`config.mk`:
```
export PLATFORM = ihp-sg13g2
export DESIGN_NAME = switch_mcu_alu_sched
export DESIGN_NICKNAME = d
export VERILOG_FILES = /design/src/rtl/switch_mcu_alu_sched.sv
export SDC_FILE = /design/constraint.sdc
export NUM_CORES = 1
export LEC_CHECK = 0
export BUFFER_PORTS_ARGS = -buffer_cell sg13g2_buf_2
export CAP_MARGIN = 20
export CORE_ASPECT_RATIO = 1.4
export CORE_MARGIN = 17
export CORE_UTILIZATION = 36
export CTS_BUF_LIST = sg13g2_buf_4
export CTS_CLUSTER_SIZE = 4
export DETAILED_ROUTE_END_ITERATION = 10
export PLACE_DENSITY_LB_ADDON = 0.08
export SYNTH_ARGS = -nofsm -noshare
export SYNTH_HDL_FRONTEND = slang
export SYNTH_SLANG_ARGS = --single-unit
```
`constraint.sdc`:
```
create_clock -name in_clk -period 1.1 [get_ports in_clk]
set_input_delay 0.055 -clock in_clk [delete_from_list [all_inputs] [get_ports in_clk]]
set_output_delay 0.055 -clock in_clk [all_outputs]
set_load 0.01 [all_outputs]
```
`src/rtl/switch_mcu_alu_sched.sv`:
```
// ALU unit sequencer: one-hot unit enable, shared cycle count and register-file port mux.
// Optional one-hot select checking: define SWITCH_MCU_ALU_SCHED_ONEHOT_CHK_EN.
module switch_mcu_alu_sched #(
  parameter int NUM_OP     = 8,
  parameter int LAST_CYCLE = 4
) (
  input  logic                  in_clk,
  input  logic                  in_rst,
  input  logic                  in_start,
  input  logic [NUM_OP-1:0]     in_op_sel,
  input  logic                  in_flush,
  output logic                  out_ready,
  output logic                  out_busy,
  output logic                  out_done,
  output logic [NUM_OP-1:0]     out_en,
  output logic [3:0]            out_cycle_cnt,
  input  logic [NUM_OP-1:0]     in_ren_vec,
  input  logic [NUM_OP*5-1:0]   in_raddr_vec,
  input  logic [NUM_OP-1:0]     in_wen_vec,
  input  logic [NUM_OP*5-1:0]   in_waddr_vec,
  input  logic [NUM_OP*32-1:0]  in_wdata_vec,
  output logic                  out_rf_ren,
  output logic [4:0]            out_rf_raddr,
  output logic                  out_rf_wen,
  output logic [4:0]            out_rf_waddr,
  output logic [31:0]           out_rf_wdata,
  output logic                  out_err
);

  typedef enum logic [1:0] {
    IDLE = 2'd0,
    RUN  = 2'd1,
    WB   = 2'd2
  } state_t;

  localparam logic [3:0] LAST_CNT = 4'(LAST_CYCLE);

  state_t             state_q;
  logic [NUM_OP-1:0]  op_q;
  logic [NUM_OP-1:0]  en_q;
  logic [3:0]         cnt_q;
  logic               done_q;
  logic               sel_ok;

`ifdef SWITCH_MCU_ALU_SCHED_ONEHOT_CHK_EN
  logic err_q;
  assign sel_ok  = $onehot(in_op_sel);
  assign out_err = err_q;
`else
  assign sel_ok  = (in_op_sel != '0);
  assign out_err = 1'b0;
`endif

  // Sequencer: accept in IDLE, count through RUN, one WB cycle, back to IDLE.
  always_ff @(posedge in_clk) begin
    if (!in_rst) begin
      state_q <= IDLE;
      op_q    <= '0;
      en_q    <= '0;
      cnt_q   <= 4'd0;
      done_q  <= 1'b0;
`ifdef SWITCH_MCU_ALU_SCHED_ONEHOT_CHK_EN
      err_q   <= 1'b0;
`endif
    end else begin
      done_q <= 1'b0;
`ifdef SWITCH_MCU_ALU_SCHED_ONEHOT_CHK_EN
      err_q  <= 1'b0;
`endif
      case (state_q)
        IDLE: begin
          if (in_start && !in_flush) begin
            if (sel_ok) begin
              op_q    <= in_op_sel;
              en_q    <= in_op_sel;
              cnt_q   <= 4'd1;
              state_q <= RUN;
            end else begin
`ifdef SWITCH_MCU_ALU_SCHED_ONEHOT_CHK_EN
              err_q   <= 1'b1;
`endif
            end
          end
        end
        RUN: begin
          if (in_flush) begin
            state_q <= IDLE;
            op_q    <= '0;
            en_q    <= '0;
            cnt_q   <= 4'd0;
          end else if (cnt_q == LAST_CNT) begin
            state_q <= WB;
            en_q    <= '0;
            cnt_q   <= 4'd0;
            done_q  <= 1'b1;
          end else begin
            cnt_q   <= cnt_q + 4'd1;
          end
        end
        WB: begin
          state_q <= IDLE;
          op_q    <= '0;
          en_q    <= '0;
          cnt_q   <= 4'd0;
        end
        default: begin
          state_q <= IDLE;
          op_q    <= '0;
          en_q    <= '0;
          cnt_q   <= 4'd0;
        end
      endcase
    end
  end

  logic        ren_c;
  logic [4:0]  raddr_c;
  logic        wen_c;
  logic [4:0]  waddr_c;
  logic [31:0] wdata_c;

  // AND-OR port mux; op_q is zero outside RUN/WB so idle ports read as zero.
  always_comb begin
    ren_c   = 1'b0;
    raddr_c = 5'd0;
    wen_c   = 1'b0;
    waddr_c = 5'd0;
    wdata_c = 32'd0;
    for (int k = 0; k < NUM_OP; k++) begin
      ren_c   = ren_c   | (op_q[k] & in_ren_vec[k]);
      raddr_c = raddr_c | (op_q[k] ? in_raddr_vec[5*k +: 5]  : 5'd0);
      wen_c   = wen_c   | (op_q[k] & in_wen_vec[k]);
      waddr_c = waddr_c | (op_q[k] ? in_waddr_vec[5*k +: 5]  : 5'd0);
      wdata_c = wdata_c | (op_q[k] ? in_wdata_vec[32*k +: 32] : 32'd0);
    end
  end

  assign out_ready     = !in_rst || (state_q == IDLE);
  assign out_busy      = in_rst && (state_q != IDLE);
  assign out_done      = done_q && !in_flush;
  assign out_en        = en_q;
  assign out_cycle_cnt = cnt_q;

  // Writes to x0 are dropped, and a flush in WB kills the pending write.
  assign out_rf_ren   = in_rst && ren_c;
  assign out_rf_raddr = in_rst ? raddr_c : 5'd0;
  assign out_rf_wen   = in_rst && wen_c && (waddr_c != 5'd0) && !in_flush;
  assign out_rf_waddr = in_rst ? waddr_c : 5'd0;
  assign out_rf_wdata = in_rst ? wdata_c : 32'd0;

endmodule

```
==> results of run 1 <==
[path summary, 6_finish.rpt]
kind	startpoint	to	slack [ns]	cells after the start
worst min register to register	out_en[0]$_SDFFE_PN0P_	out_en[0]$_SDFFE_PN0P_	0.32	1
worst max register to register	state_q[1]$_SDFFE_PN0P_	out_en[6]$_SDFFE_PN0P_	0.08	4
worst min-delay path	in_op_sel[4]	out_en[4]$_SDFFE_PN0P_	0.13	3
worst max-delay path	op_q[0]$_SDFFE_PN0P_	out_rf_wdata[10]	-0.04	5
[worst min-delay path: stages]
cell	delay, ns
buf_2	0.07
and2_1	0.08
a21o_1	0.08
[cell usage after synthesis, drive strengths merged]
cell / n
buf: 50
o21ai: 2
nand3: 1
a21oi: 4
nand3b: 1
nand2b: 1
inv: 5
a21o: 17
nor2b: 7
tiehi: 1
nor4: 2
a221oi: 2
nand4: 44
and3: 3
or4: 1
nor2: 3
or3: 2
and2: 54
dfrbpq: 23
nor3: 4
tielo: 1
nand2: 4
a22oi: 178
[cell type report]
type,count,area share [%]
tie,24,1.728
timing repair buffer,514,50.84
sequential,23,11.29
clock inverter,1,0.05401
clock buffer,5,0.7201
inverter,5,0.2880
multi-input combinational,330,35.09
[cells by family after synthesis]
logic type      Yosys count  share of synthesized area (%)
compound gates          203                          43.80
flops                    23                          22.07
buf+inv                  55                          8.673
simple gates            127                          25.17
other cells               2                         0.2844
[per-layer routing]
metal	routed length, um	vias up
Metal5	121	-
Metal4	3227	20
Metal3	14410	465
Metal2	15280	2811
Metal1	-	2656
[where the power goes]
part | switching [mW] | internal (mW)
registers | 0.0183 | 1.17
logic | 0.572 | 0.748
clock network | 0.181 | 0.170
total | 0.772 | 2.09
[repair_timing]
action,4_1_cts,5_1_grt
pin swaps,6,39
resized for setup,47,55
hold buffers,0,0
setup buffers,11,11
endpoints found under the setup margin,39,43
[sequential cells by signal (all words and copies together), names as in the netlist]
name	count
out_en	8
state_q	2
done_q	1
op_q	8
out_cycle_cnt	4
[cells in the final DEF (no fill, tap or decap), types with 2 or more instances in the layout]
| master | count |
|---|---|
| nor4_2 | 2 |
| nor2b_1 | 6 |
| buf_16 | 3 |
| or3_1 | 2 |
| a21o_1 | 17 |
| o21ai_1 | 2 |
| nand2_1 | 4 |
| tiehi | 23 |
| buf_2 | 429 |
| dfrbpq_2 | 6 |
| a221oi_1 | 2 |
| inv_1 | 5 |
| and2_1 | 52 |
| dfrbpq_1 | 17 |
| nor2_1 | 3 |
| nand4_1 | 44 |
| and2_2 | 2 |
| and3_1 | 3 |
| a21oi_1 | 3 |
| buf_8 | 16 |
| buf_1 | 33 |
| a22oi_1 | 178 |
| buf_4 | 38 |
| nor3_2 | 2 |
| nor3_1 | 2 |
[metrics by stage]
stage	area [um2]	total power, mW	TNS (ns)
after floorplan	5271	1.657	0
after global placement	9304	2.339	0
after detailed placement	9304	2.365	0
after CTS	9645	2.755	-0.02894
after global routing	10080	2.982	-1.347
final	10080	2.863	-0.07153
==> metrics.txt, run 1 <==
status finished, violations left; violated checks negative setup slack; TritonCTS clock tree built; Synth top area share between 30% and 40%; cts bufs inserted 5; DP Cell Count 877; Mapped Cells 410; crit-path max FO 7; RSZ-0062 raised after global routing yes; # nets final between 1000 and 1500; Synth Register Bits 23; Avg Cell Area, Syn roughly 12 um2; die area ~0.024 mm2; dpl hpwl 28920 um; Clk Latency, worst-skew pair 0.19 ns; FMAX 0.8808 GHz; Clock Skews 0.001854 ns; Die Wd 134.7 um; DRT Pass-1 Iters 5; vias in the first global route 5512; Layout Utilization approximately 74%; sequential area share after synthesis between 20% and 30%; first-pass GRT wire length between 40000 and 50000 um; initial antenna violation count 0; antenna viol nets, final 0; Metal2 usage 42.93%; CP endpoint kind primary output; PortBufs 422; max-fanout violation count 0; 1st-iter DRT viols 539; yosys stat area 0.005104 mm2; Initial Util 37.44%; clk root buf buf_4; Vias/cell between 6 and 7; worst hold path type input pin to register; Crit path arrival time approximately 1.1 ns; Tap Count 0; Synthesis Warnings 1; Setup CP Type register to primary output; share of post-route cells with drive strength above 1 55.54%; CTS sink count 23; area growth from synthesis to layout 97.20%; register area 0.001138 mm2; Metal4 Resource Use GR ~2%; relative max-transition margin approximately nine tenths; n_diodes 0; # rows 36; leakage 309.4 nW; Worst-path clk slew approximately 0.040 ns; Vias 5952; Syn Std Cell Area 0.005111 mm2; grt ovf 0; Multi-input gate area around 0.0035 mm2; CP top delay family simple AND/OR/NAND/NOR gates; area leader, netlist a22oi_1; die height about 170 um; htree depth 2; drc violations 0; GPL Wtd Cong ~0.62; WL final 33040 um; Fillers 717; largest net degree at the start of global routing 9; Setup WS pre-CTS 0.08314 ns; slowest CP cell dfrbpq_2; Worst VDD drop approximately 4.8 mV; Worst Path Required 1.04 ns; I/O pin count 424; Metal3 usage about a quarter; main area contributors after synthesis a22oi_1 38%, dfrbpq_1 22%, and2_1 9.4%; core area 0.01365 mm2; Final Non-Filler Cells 902; cell breakdown of the critical path buf_1, a22oi_1, nand4_1, and2_1, buf_2; total global-route track usage 17.46%; maxcap violations 0; Hold Slack roughly 0.13 ns; fin crit period 1.135 ns; PD cells about 280 mW/mm2; GRT Max-Usage Layer Metal2; Final Cycle Share 103.2%; setup violators final 3; endpoints failing hold 0; Max stage delay on crit path approximately 0.22 ns; Final WS setup -0.03536 ns; measured slew at the worst slew-check pin 0.2160 ns; post-DR wirelength/cell around 37 um; clk buf depth 2; Slew Limit Fails 0; worst path bufs/invs 2; Cell variety after synth 30; CP Launch Type register
Power figures use the tool's default switching activity.
==> run 2: changes to the inputs <==
--- a/config.mk
+++ b/config.mk
@@ -5,11 +5,12 @@
 export SDC_FILE = /design/constraint.sdc
 export NUM_CORES = 1
 export LEC_CHECK = 0
+export ABC_AREA = 1
 export BUFFER_PORTS_ARGS = -buffer_cell sg13g2_buf_2
 export CAP_MARGIN = 20
 export CORE_ASPECT_RATIO = 1.4
 export CORE_MARGIN = 17
-export CORE_UTILIZATION = 36
+export CORE_UTILIZATION = 39
 export CTS_BUF_LIST = sg13g2_buf_4
 export CTS_CLUSTER_SIZE = 4
 export DETAILED_ROUTE_END_ITERATION = 10
==> run 2 against run 1 <==
  * The run still ends with negative setup slack unresolved
  * Fmax fell by 0.64%
  * Worst setup slack got worse by 0.0073 ns
  * Synthesized cell count rose by 52%
  * Sequential power rose by 9%
  * Cell area rose by 20%
  * First-iteration DRC count rose by 39%
  * Via count rose by 14%
  * Area after synthesis rose by 23%
  * Flip-flop and latch count did not move
  * Register-to-register slack got worse by 0.02 ns
  * Critical endpoint is now out_rf_wdata[28]
==> metrics.txt, run 2 <==
status finished, violations left (unchanged); violated checks negative setup slack (unchanged); # nets final 1510 (was 1267); total global-route track usage 17.40% (was 17.46%); Clock Skews 0.002639 ns (was 0.001854 ns); CP top delay family buffers and inverters (was simple AND/OR/NAND/NOR gates); GPL Wtd Cong 0.5870 (was 0.6244); clk buf depth 2 (unchanged); RSZ-0062 raised after global routing yes (unchanged); Metal4 Resource Use GR 1.345% (was 1.942%); Simple-Gate Fraction of Synth Area 28.20% (was 25.17%); Fillers 848 (was 717); vias in the first global route 6040 (was 5512); initial antenna violation count 0 (unchanged); drc violations 0 (unchanged); cts bufs inserted 5 (unchanged); Vias 6782 (was 5952); CP Launch Type register (unchanged); Final Cycle Share 103.9% (was 103.2%); commonest non-fill, non-tap cell in the layout buf_2 (unchanged); post-synthesis xor/xnor area fraction 0.4628% (was 0%); Final Non-Filler Cells 1145 (was 902); Slew Limit Fails 0 (unchanged); Vias/cell 5.923 (was 6.599); Metal2 usage 42.66% (was 42.93%); TritonCTS clock tree built (unchanged); Tap Count 0 (unchanged); Mapped Cells 624 (was 410); Crit path top cell by count buf_2; cell breakdown of the critical path buf_8, buf_16, buf_2, nand2_1, o21ai_1, a221oi_1, a21oi_1, buf_2 (was buf_1, a22oi_1, nand4_1, and2_1, buf_2); Synthesis Warnings 1 (unchanged); Worst VDD drop 6.984 mV (was 4.768 mV); core area 0.01571 mm2 (was 0.01365 mm2); hold-fix buffers at CTS 0 (unchanged); 1st-iter DRT viols 749 (was 539); post-DR wirelength/cell 31.68 um (was 36.63 um); htree depth 2 (unchanged); Crit path arrival time 1.09 ns (was 1.08 ns); sequential area share after synthesis 17.96% (was 22.07%); R2R cell count 9 (was 4); Multi-input gate area 0.004267 mm2 (was 0.003536 mm2); Worst-path clk slew 0.05 ns (was 0.04 ns); Synth Register Bits 23 (unchanged); die height 184.1 um (was 175.0 um); post-route cell area 0.01207 mm2 (was 0.01008 mm2); Worst Path Required 1.04 ns (about the same); FMAX 0.8752 GHz (was 0.8808 GHz); Die Wd 141.2 um (was 134.7 um); crit-path max FO 8 (was 7); Synth top area share 17.96% (was 37.83%); measured slew at the worst slew-check pin 0.1928 ns (was 0.2160 ns); # rows 39 (was 36); Post-synth top flop dfrbpq_1 (unchanged); I/O pin count 424 (unchanged); Synth top cells by count 146 x nand2_1, 103 x inv_1, 89 x o21ai_1 (was 178 x a22oi_1, 53 x and2_1, 44 x nand4_1); die area 0.02598 mm2 (was 0.02357 mm2); Compound-Gate Fraction of Synth Area 37.63% (was 43.80%); PortBufs 422 (unchanged); Cell variety after synth 23 (was 30); leakage 322.0 nW (was 309.4 nW); fin crit period 1.143 ns (was 1.135 ns); clk root buf buf_4 (unchanged); n_diodes 0 (unchanged); Cells on Worst Hold Path 3 (unchanged); grt ovf 0 (unchanged); antenna viol nets, final 0 (unchanged); CP endpoint kind primary output (unchanged); post-synthesis mux area share 0% (unchanged); Placed Area 0.01075 mm2 (was 0.009304 mm2); Initial Util 39.93% (was 37.44%); WL final 36270 um (was 33040 um); share of post-route cells with drive strength above 1 48.21% (was 55.54%); max-fanout violation count 0 (unchanged); main area contributors after synthesis dfrbpq_1 18%, a221oi_1 18%, nand2_1 17% (was a22oi_1 38%, dfrbpq_1 22%, and2_1 9.4%); largest net degree at the start of global routing 9 (unchanged); first-pass GRT wire length 48220 um (was 44810 um); area growth from synthesis to layout 92.36% (was 97.20%); Metal3 usage 27.30% (was 26.68%); critical path depth 8 (was 5); Setup CP Type register to primary output (unchanged); endpoints failing hold 0 (unchanged); DP Cell Count 1115 (was 877); Max stage delay on crit path 0.21 ns (was 0.22 ns); register area 0.001141 mm2 (was 0.001138 mm2); Layout Utilization 76.81% (was 73.83%); PD cells 362.0 mW/mm2 (was 284.1 mW/mm2); relative max-transition margin 92.31% (was 91.39%); most numerous cell in the Yosys netlist nand2_1 (was a22oi_1); worst hold path type input pin to register (unchanged); setup violators final 9 (was 3); main combinational cell family by area after synthesis compound AO/OA/AOI/OAI gates (unchanged); maxcap violations 0 (unchanged); Final WS setup -0.04264 ns (was -0.03536 ns); DRT Pass-1 Iters 5 (unchanged); worst path bufs/invs 4 (was 2); Clk Latency, worst-skew pair 0.19 ns (about the same); GRT Max-Usage Layer Metal2 (unchanged); commonest cells after routing, fill and taps aside 437 x buf_2, 130 x nand2_1, 97 x inv_1, 89 x o21ai_1, 76 x a221oi_1 (was 429 x buf_2, 178 x a22oi_1, 52 x and2_1, 44 x nand4_1, 38 x buf_4); Hold Slack 0.07391 ns (was 0.1278 ns); CTS sink count 23 (unchanged); Syn Std Cell Area 0.006272 mm2 (was 0.005111 mm2); slowest CP cell dfrbpq_2 (unchanged); Avg Cell Area, Syn 10.05 um2 (was 12.47 um2); area leader, netlist dfrbpq_1 (was a22oi_1); dpl hpwl 31490 um (was 28920 um)
-- run 2: changes by cell type after synthesis, moves of 4 or more --
| cell | previous run | this run |
|---|---|---|
| inv_1 | 4 | 103 |
| o21ai_1 | 2 | 89 |
| and2_1 | 53 | 0 |
| a21oi_1 | 3 | 46 |
| a21o_1 | 17 | 0 |
| nor3_1 | 3 | 20 |
| nor2_1 | 3 | 46 |
| nand2_1 | 4 | 146 |
| nand4_1 | 44 | 4 |
| a221oi_1 | 2 | 76 |
| nand2_2 | 0 | 4 |
| buf_2 | 10 | 6 |
| a22oi_1 | 178 | 3 |
-- run 2: worst min-delay path, cell delays in order --
cell,delay [ns]
buf_2,0.11
nand2_2,0.05
nor2_2,0.02
-- run 2: power breakdown --
group,switching (mW),internal [mW]
Sequential,0.0520,1.24
Clock,0.184,0.170
Combinational,1.29,1.43
-- run 2: cells by family after synthesis --
kind of cell,count (synthesis)
other,2
AO/OA/AOI/OAI,214
AND/OR/NAND/NOR,230
flip-flops,23
buffers and inverters,153
XOR/XNOR,2
-- run 2: layout make-up --
class	instances	share of cell area, %
Timing Repair Buffer	541	48.06
Multi-Input combinational cell	446	35.37
Sequential cell	23	9.459
Inverter	105	5.023
Tie cell	24	1.444
Clock buffer	5	0.6015
Clock inverter	1	0.04511
-- run 2: through the flow --
step,power [mW],TNS [ns],setup slack (ns)
finish,4.368,-0.1754,-0.04264
global route,4.589,-1.942,-0.1236
CTS,3.972,-0.07522,-0.01159
detailed placement,3.428,0,0.02691
global placement,3.407,0,0.05334
floorplan,2.275,0,0.08219
-- run 2: final timing paths --
| kind | start | endpoint | slack, ns |
|---|---|---|---|
| max | op_q[6]$_SDFFE_PN0P_ | out_rf_wdata[28] | -0.04 |
| max reg2reg | out_cycle_cnt[0]$_SDFFE_PN0P_ | out_en[0]$_SDFFE_PN0P_ | 0.06 |
| min | in_rst | out_en[6]$_SDFFE_PN0P_ | 0.07 |
| min reg2reg | out_en[3]$_SDFFE_PN0P_ | out_en[3]$_SDFFE_PN0P_ | 0.31 |
-- run 2: per-layer routing --
layer	wire, um	up-vias	part of all wire, %
Metal1	-	3174	-
Metal3	15880	457	44
Metal5	85	-	0.23
Metal2	16820	3141	46
Metal4	3484	10	9.6
-- run 2: timing repair --
item | 4_1_cts | 5_1_grt
setup buffers | 7 | 17
gates resized for setup | 81 | 84
setup endpoints to repair | 40 | 57
pin swaps | 11 | 37
==> run 3: changes to the inputs <==
--- a/config.mk
+++ b/config.mk
@@ -10,7 +10,7 @@
 export CAP_MARGIN = 20
 export CORE_ASPECT_RATIO = 1.4
 export CORE_MARGIN = 17
-export CORE_UTILIZATION = 39
+export CORE_UTILIZATION = 35
 export CTS_BUF_LIST = sg13g2_buf_4
 export CTS_CLUSTER_SIZE = 4
 export DETAILED_ROUTE_END_ITERATION = 10
==> constraint.sdc (replaced) <==
create_clock -name in_clk -period 1 [get_ports in_clk]
set_input_delay 0.05 -clock in_clk [delete_from_list [all_inputs] [get_ports in_clk]]
set_output_delay 0.05 -clock in_clk [all_outputs]
set_load 0.01 [all_outputs]
==> run 3 against run 2 <==
  * Critical path type unchanged
  * Critical path depth stayed put
  * First-iteration DRC count shrank 31%
  * Cell area up 7.4%
  * Critical endpoint is now out_rf_wdata[5]
  * The flow still finishes with violations (negative setup slack)
  * Worst setup slack worse by 0.11 ns
  * Core utilization decreased by 2.7 points
  * Clock skew up 0.0041 ns
==> metrics.txt, run 3 (same netlist as run 2, synthesis figures left out) <==
status finished, violations left (unchanged); violated checks negative setup slack (unchanged); 1st-iter DRT viols 520 (was 749); Tap Count 0 (unchanged); CTS sink count 23 (unchanged); Crit path arrival time 1.10 ns (was 1.09 ns); top sig layer Metal5 (unchanged); post-DR wirelength/cell 31.29 um (was 31.68 um); Cells on Worst Hold Path 3 (unchanged); Final WS setup -0.1507 ns (was -0.04264 ns); crit-path max FO 6 (was 8); Vias 6636 (was 6782); share of post-route cells with drive strength above 1 51.24% (was 48.21%); TritonCTS clock tree built (unchanged); WL final 36510 um (was 36270 um); switching share of power 34.13% (was 34.94%); Final Power 5.196 mW (was 4.368 mW); Vias/cell 5.686 (was 5.923); R2R cell count 10 (was 9); setup violators final 44 (was 9); endpoints failing hold 0 (unchanged); drc violations 0 (unchanged); fin crit period between 1 and 1.5 ns; post-route cell area 0.01296 mm2 (was 0.01207 mm2); CP top delay family buffers and inverters (unchanged); relative max-transition margin 92.28% (was 92.31%); Crit path top cell by count buf_16 (was buf_2); max-fanout violation count 0 (unchanged); Final Cycle Share 115.1%; die height 192.4 um (was 184.1 um); first-pass GRT wire length 49190 um (was 48220 um); area growth from synthesis to layout 106.6% (was 92.36%); Initial Util 35.88% (was 39.93%); worst hold path type input pin to register (unchanged); commonest cells after routing, fill and taps aside 435 x buf_2, 117 x nand2_1, 99 x inv_1, 89 x o21ai_1, 76 x a221oi_1 (was 437 x buf_2, 130 x nand2_1, 97 x inv_1, 89 x o21ai_1, 76 x a221oi_1); Die Wd 147.1 um (was 141.2 um); maxcap violations 0 (unchanged); vias in the first global route 6182 (was 6040); measured slew at the worst slew-check pin 0.1936 ns (was 0.1928 ns); Setup CP Type register to primary output (unchanged); grt ovf 0 (unchanged); r2r endpoint out_en[3]$_SDFFE_PN0P_ (was out_en[0]$_SDFFE_PN0P_); total global-route track usage 16.07% (was 17.40%); leakage 402.9 nW (was 322.0 nW); sequential power share 27.5% (was 29.7%); CP endpoint kind primary output (unchanged); cts bufs inserted 5 (unchanged); hold endpoint out_en[0]$_SDFFE_PN0P_ (was out_en[6]$_SDFFE_PN0P_); n_diodes 0 (unchanged); Slew Limit Fails 0 (unchanged); Worst-path clk slew 0.05 ns (about the same); # nets final 1530 (was 1510); largest net degree at the start of global routing 9 (unchanged); Switch Pwr 1.773 mW (was 1.526 mW); Clk Latency, worst-skew pair 0.19 ns (about the same); RSZ-0062 raised after global routing yes (unchanged); Worst VDD drop 8.879 mV (was 6.984 mV); R2R setup slack -0.04 ns (was 0.06 ns); hold-fix buffers at CTS 0 (unchanged); dpl hpwl 31310 um (was 31490 um); DRT Pass-1 Iters 4 (was 5); worst path bufs/invs 4 (unchanged); Multi-input gate area 0.004404 mm2 (was 0.004267 mm2); Hold Path Origin in_rst (unchanged); PortBufs 422 (unchanged); die area 0.02831 mm2 (was 0.02598 mm2); FF-to-FF Start out_cycle_cnt[0]$_SDFFE_PN0P_ (unchanged); Max stage delay on crit path 0.21 ns (about the same); Fillers 919 (was 848); FMAX 0.8691 GHz; commonest non-fill, non-tap cell in the layout buf_2 (unchanged); GPL Wtd Cong 0.5873 (was 0.5870); Pint 3.422 mW (was 2.841 mW); Placed Area 0.01094 mm2 (was 0.01075 mm2); clk root buf buf_4 (unchanged); Comb pwr share 64.6% (was 62.2%); initial antenna violation count 0 (unchanged); Clock Skews 0.006727 ns (was 0.002639 ns); Metal4 WL post-DR 2610 um (was 3484 um); CP Launch Type register (unchanged); Metal3 WL post-DR 16050 um (was 15880 um); PD cells 401.0 mW/mm2 (was 362.0 mW/mm2); I/O pin count 424 (unchanged); Metal2 wire length 17830 um (was 16820 um); register area 0.001145 mm2 (was 0.001141 mm2); htree depth 2 (unchanged); clk buf depth 2 (unchanged); # rows 41 (was 39); antenna viol nets, final 0 (unchanged); Worst Path Required 0.95 ns (was 1.04 ns); cell breakdown of the critical path buf_8, buf_16, buf_16, nand2_2, o21ai_1, a221oi_1, a21oi_1, buf_2 (was buf_8, buf_16, buf_2, nand2_1, o21ai_1, a221oi_1, a21oi_1, buf_2); Clock Power Share 7.9% (was 8.1%); slowest CP cell dfrbpq_2 (unchanged); core area 0.01748 mm2 (was 0.01571 mm2)
==> run 3: how the worst max path moves through the flow <==
| stage | start | endpoint | slack [ns] | cells after the start |
|---|---|---|---|---|
| 2_1_floorplan | out_cycle_cnt[1]$_SDFFE_PN0P_ | out_en[1]$_SDFFE_PN0P_ | 0.02 | 8 |
| 3_3_place_gp | out_cycle_cnt[0]$_SDFFE_PN0P_ | out_en[5]$_SDFFE_PN0P_ | 0.002 | 8 |
| 3_5_place_dp | in_op_sel[3] | out_en[5]$_SDFFE_PN0P_ | -0.01 | 10 |
| 4_1_cts | op_q[7]$_SDFFE_PN0P_ | out_rf_raddr[3] | -0.10 | 6 |
| 5_1_grt | op_q[0]$_SDFFE_PN0P_ | out_rf_wdata[5] | -0.22 | 6 |
| 6_report | op_q[6]$_SDFFE_PN0P_ | out_rf_wdata[5] | -0.15 | 8 |
==> run 3: cell type report <==
cell class,count,share of cell area (%)
flip-flops and latches,23,8.835
clock inverters,3,0.1260
inverters,105,4.733
multi-input cells,446,33.98
clock buffers,5,0.5601
repair buffers,561,50.42
tie cells,24,1.344
==> run 3: timing repair <==
| item | in CTS | in global routing |
|---|---|---|
| setup buffers | 24 | 18 |
| pin swaps | 38 | 47 |
| setup endpoints to repair | 49 | 62 |
| gates resized for setup | 139 | 77 |
==> run 3: worst register-to-register path, stage delays in order (launching register included) <==
cell	delay, ns
dfrbpq_2	0.19
nor2_2	0.06
nand2_1	0.05
o21ai_1	0.17
inv_4	0.05
nor2_2	0.13
buf_1	0.11
buf_2	0.08
nand2_2	0.04
nand2_2	0.03
nor2_2	0.03
==> run 3: layer usage <==
| metal | vias to the layer above | track usage (%) |
|---|---|---|
| Metal5 | - | 0 |
| Metal4 | 5 | 0.4723 |
| Metal3 | 364 | 25.12 |
| Metal2 | 3046 | 40.52 |
| Metal1 | 3221 | - |
==> run 3: through the flow <==
step	utilization [%]	setup TNS [ns]	setup WS, ns	std cells	hold WS, ns
after global placement	62.59	0	0.002101	1121	0.2581
final	74.13	-2.836	-0.1507	1167	0.06108
after detailed placement	62.59	-0.02869	-0.01004	1121	0.2627
after floorplan	-	0	0.01684	646	0.1353
after global routing	74.13	-6.227	-0.2243	1167	0.05636
after CTS	70.22	-2.501	-0.1037	1152	0.04938
==> run 3: power groups by stage <==
stage | logic [mW] | clock network (mW) | registers [mW]
after floorplan | 1.10 | 0 | 1.41
after global placement | 2.42 | 0 | 1.41
after detailed placement | 2.43 | 0 | 1.42
after CTS | 3.00 | 0.421 | 1.42
after global routing | 3.57 | 0.454 | 1.43
final | 3.36 | 0.412 | 1.43
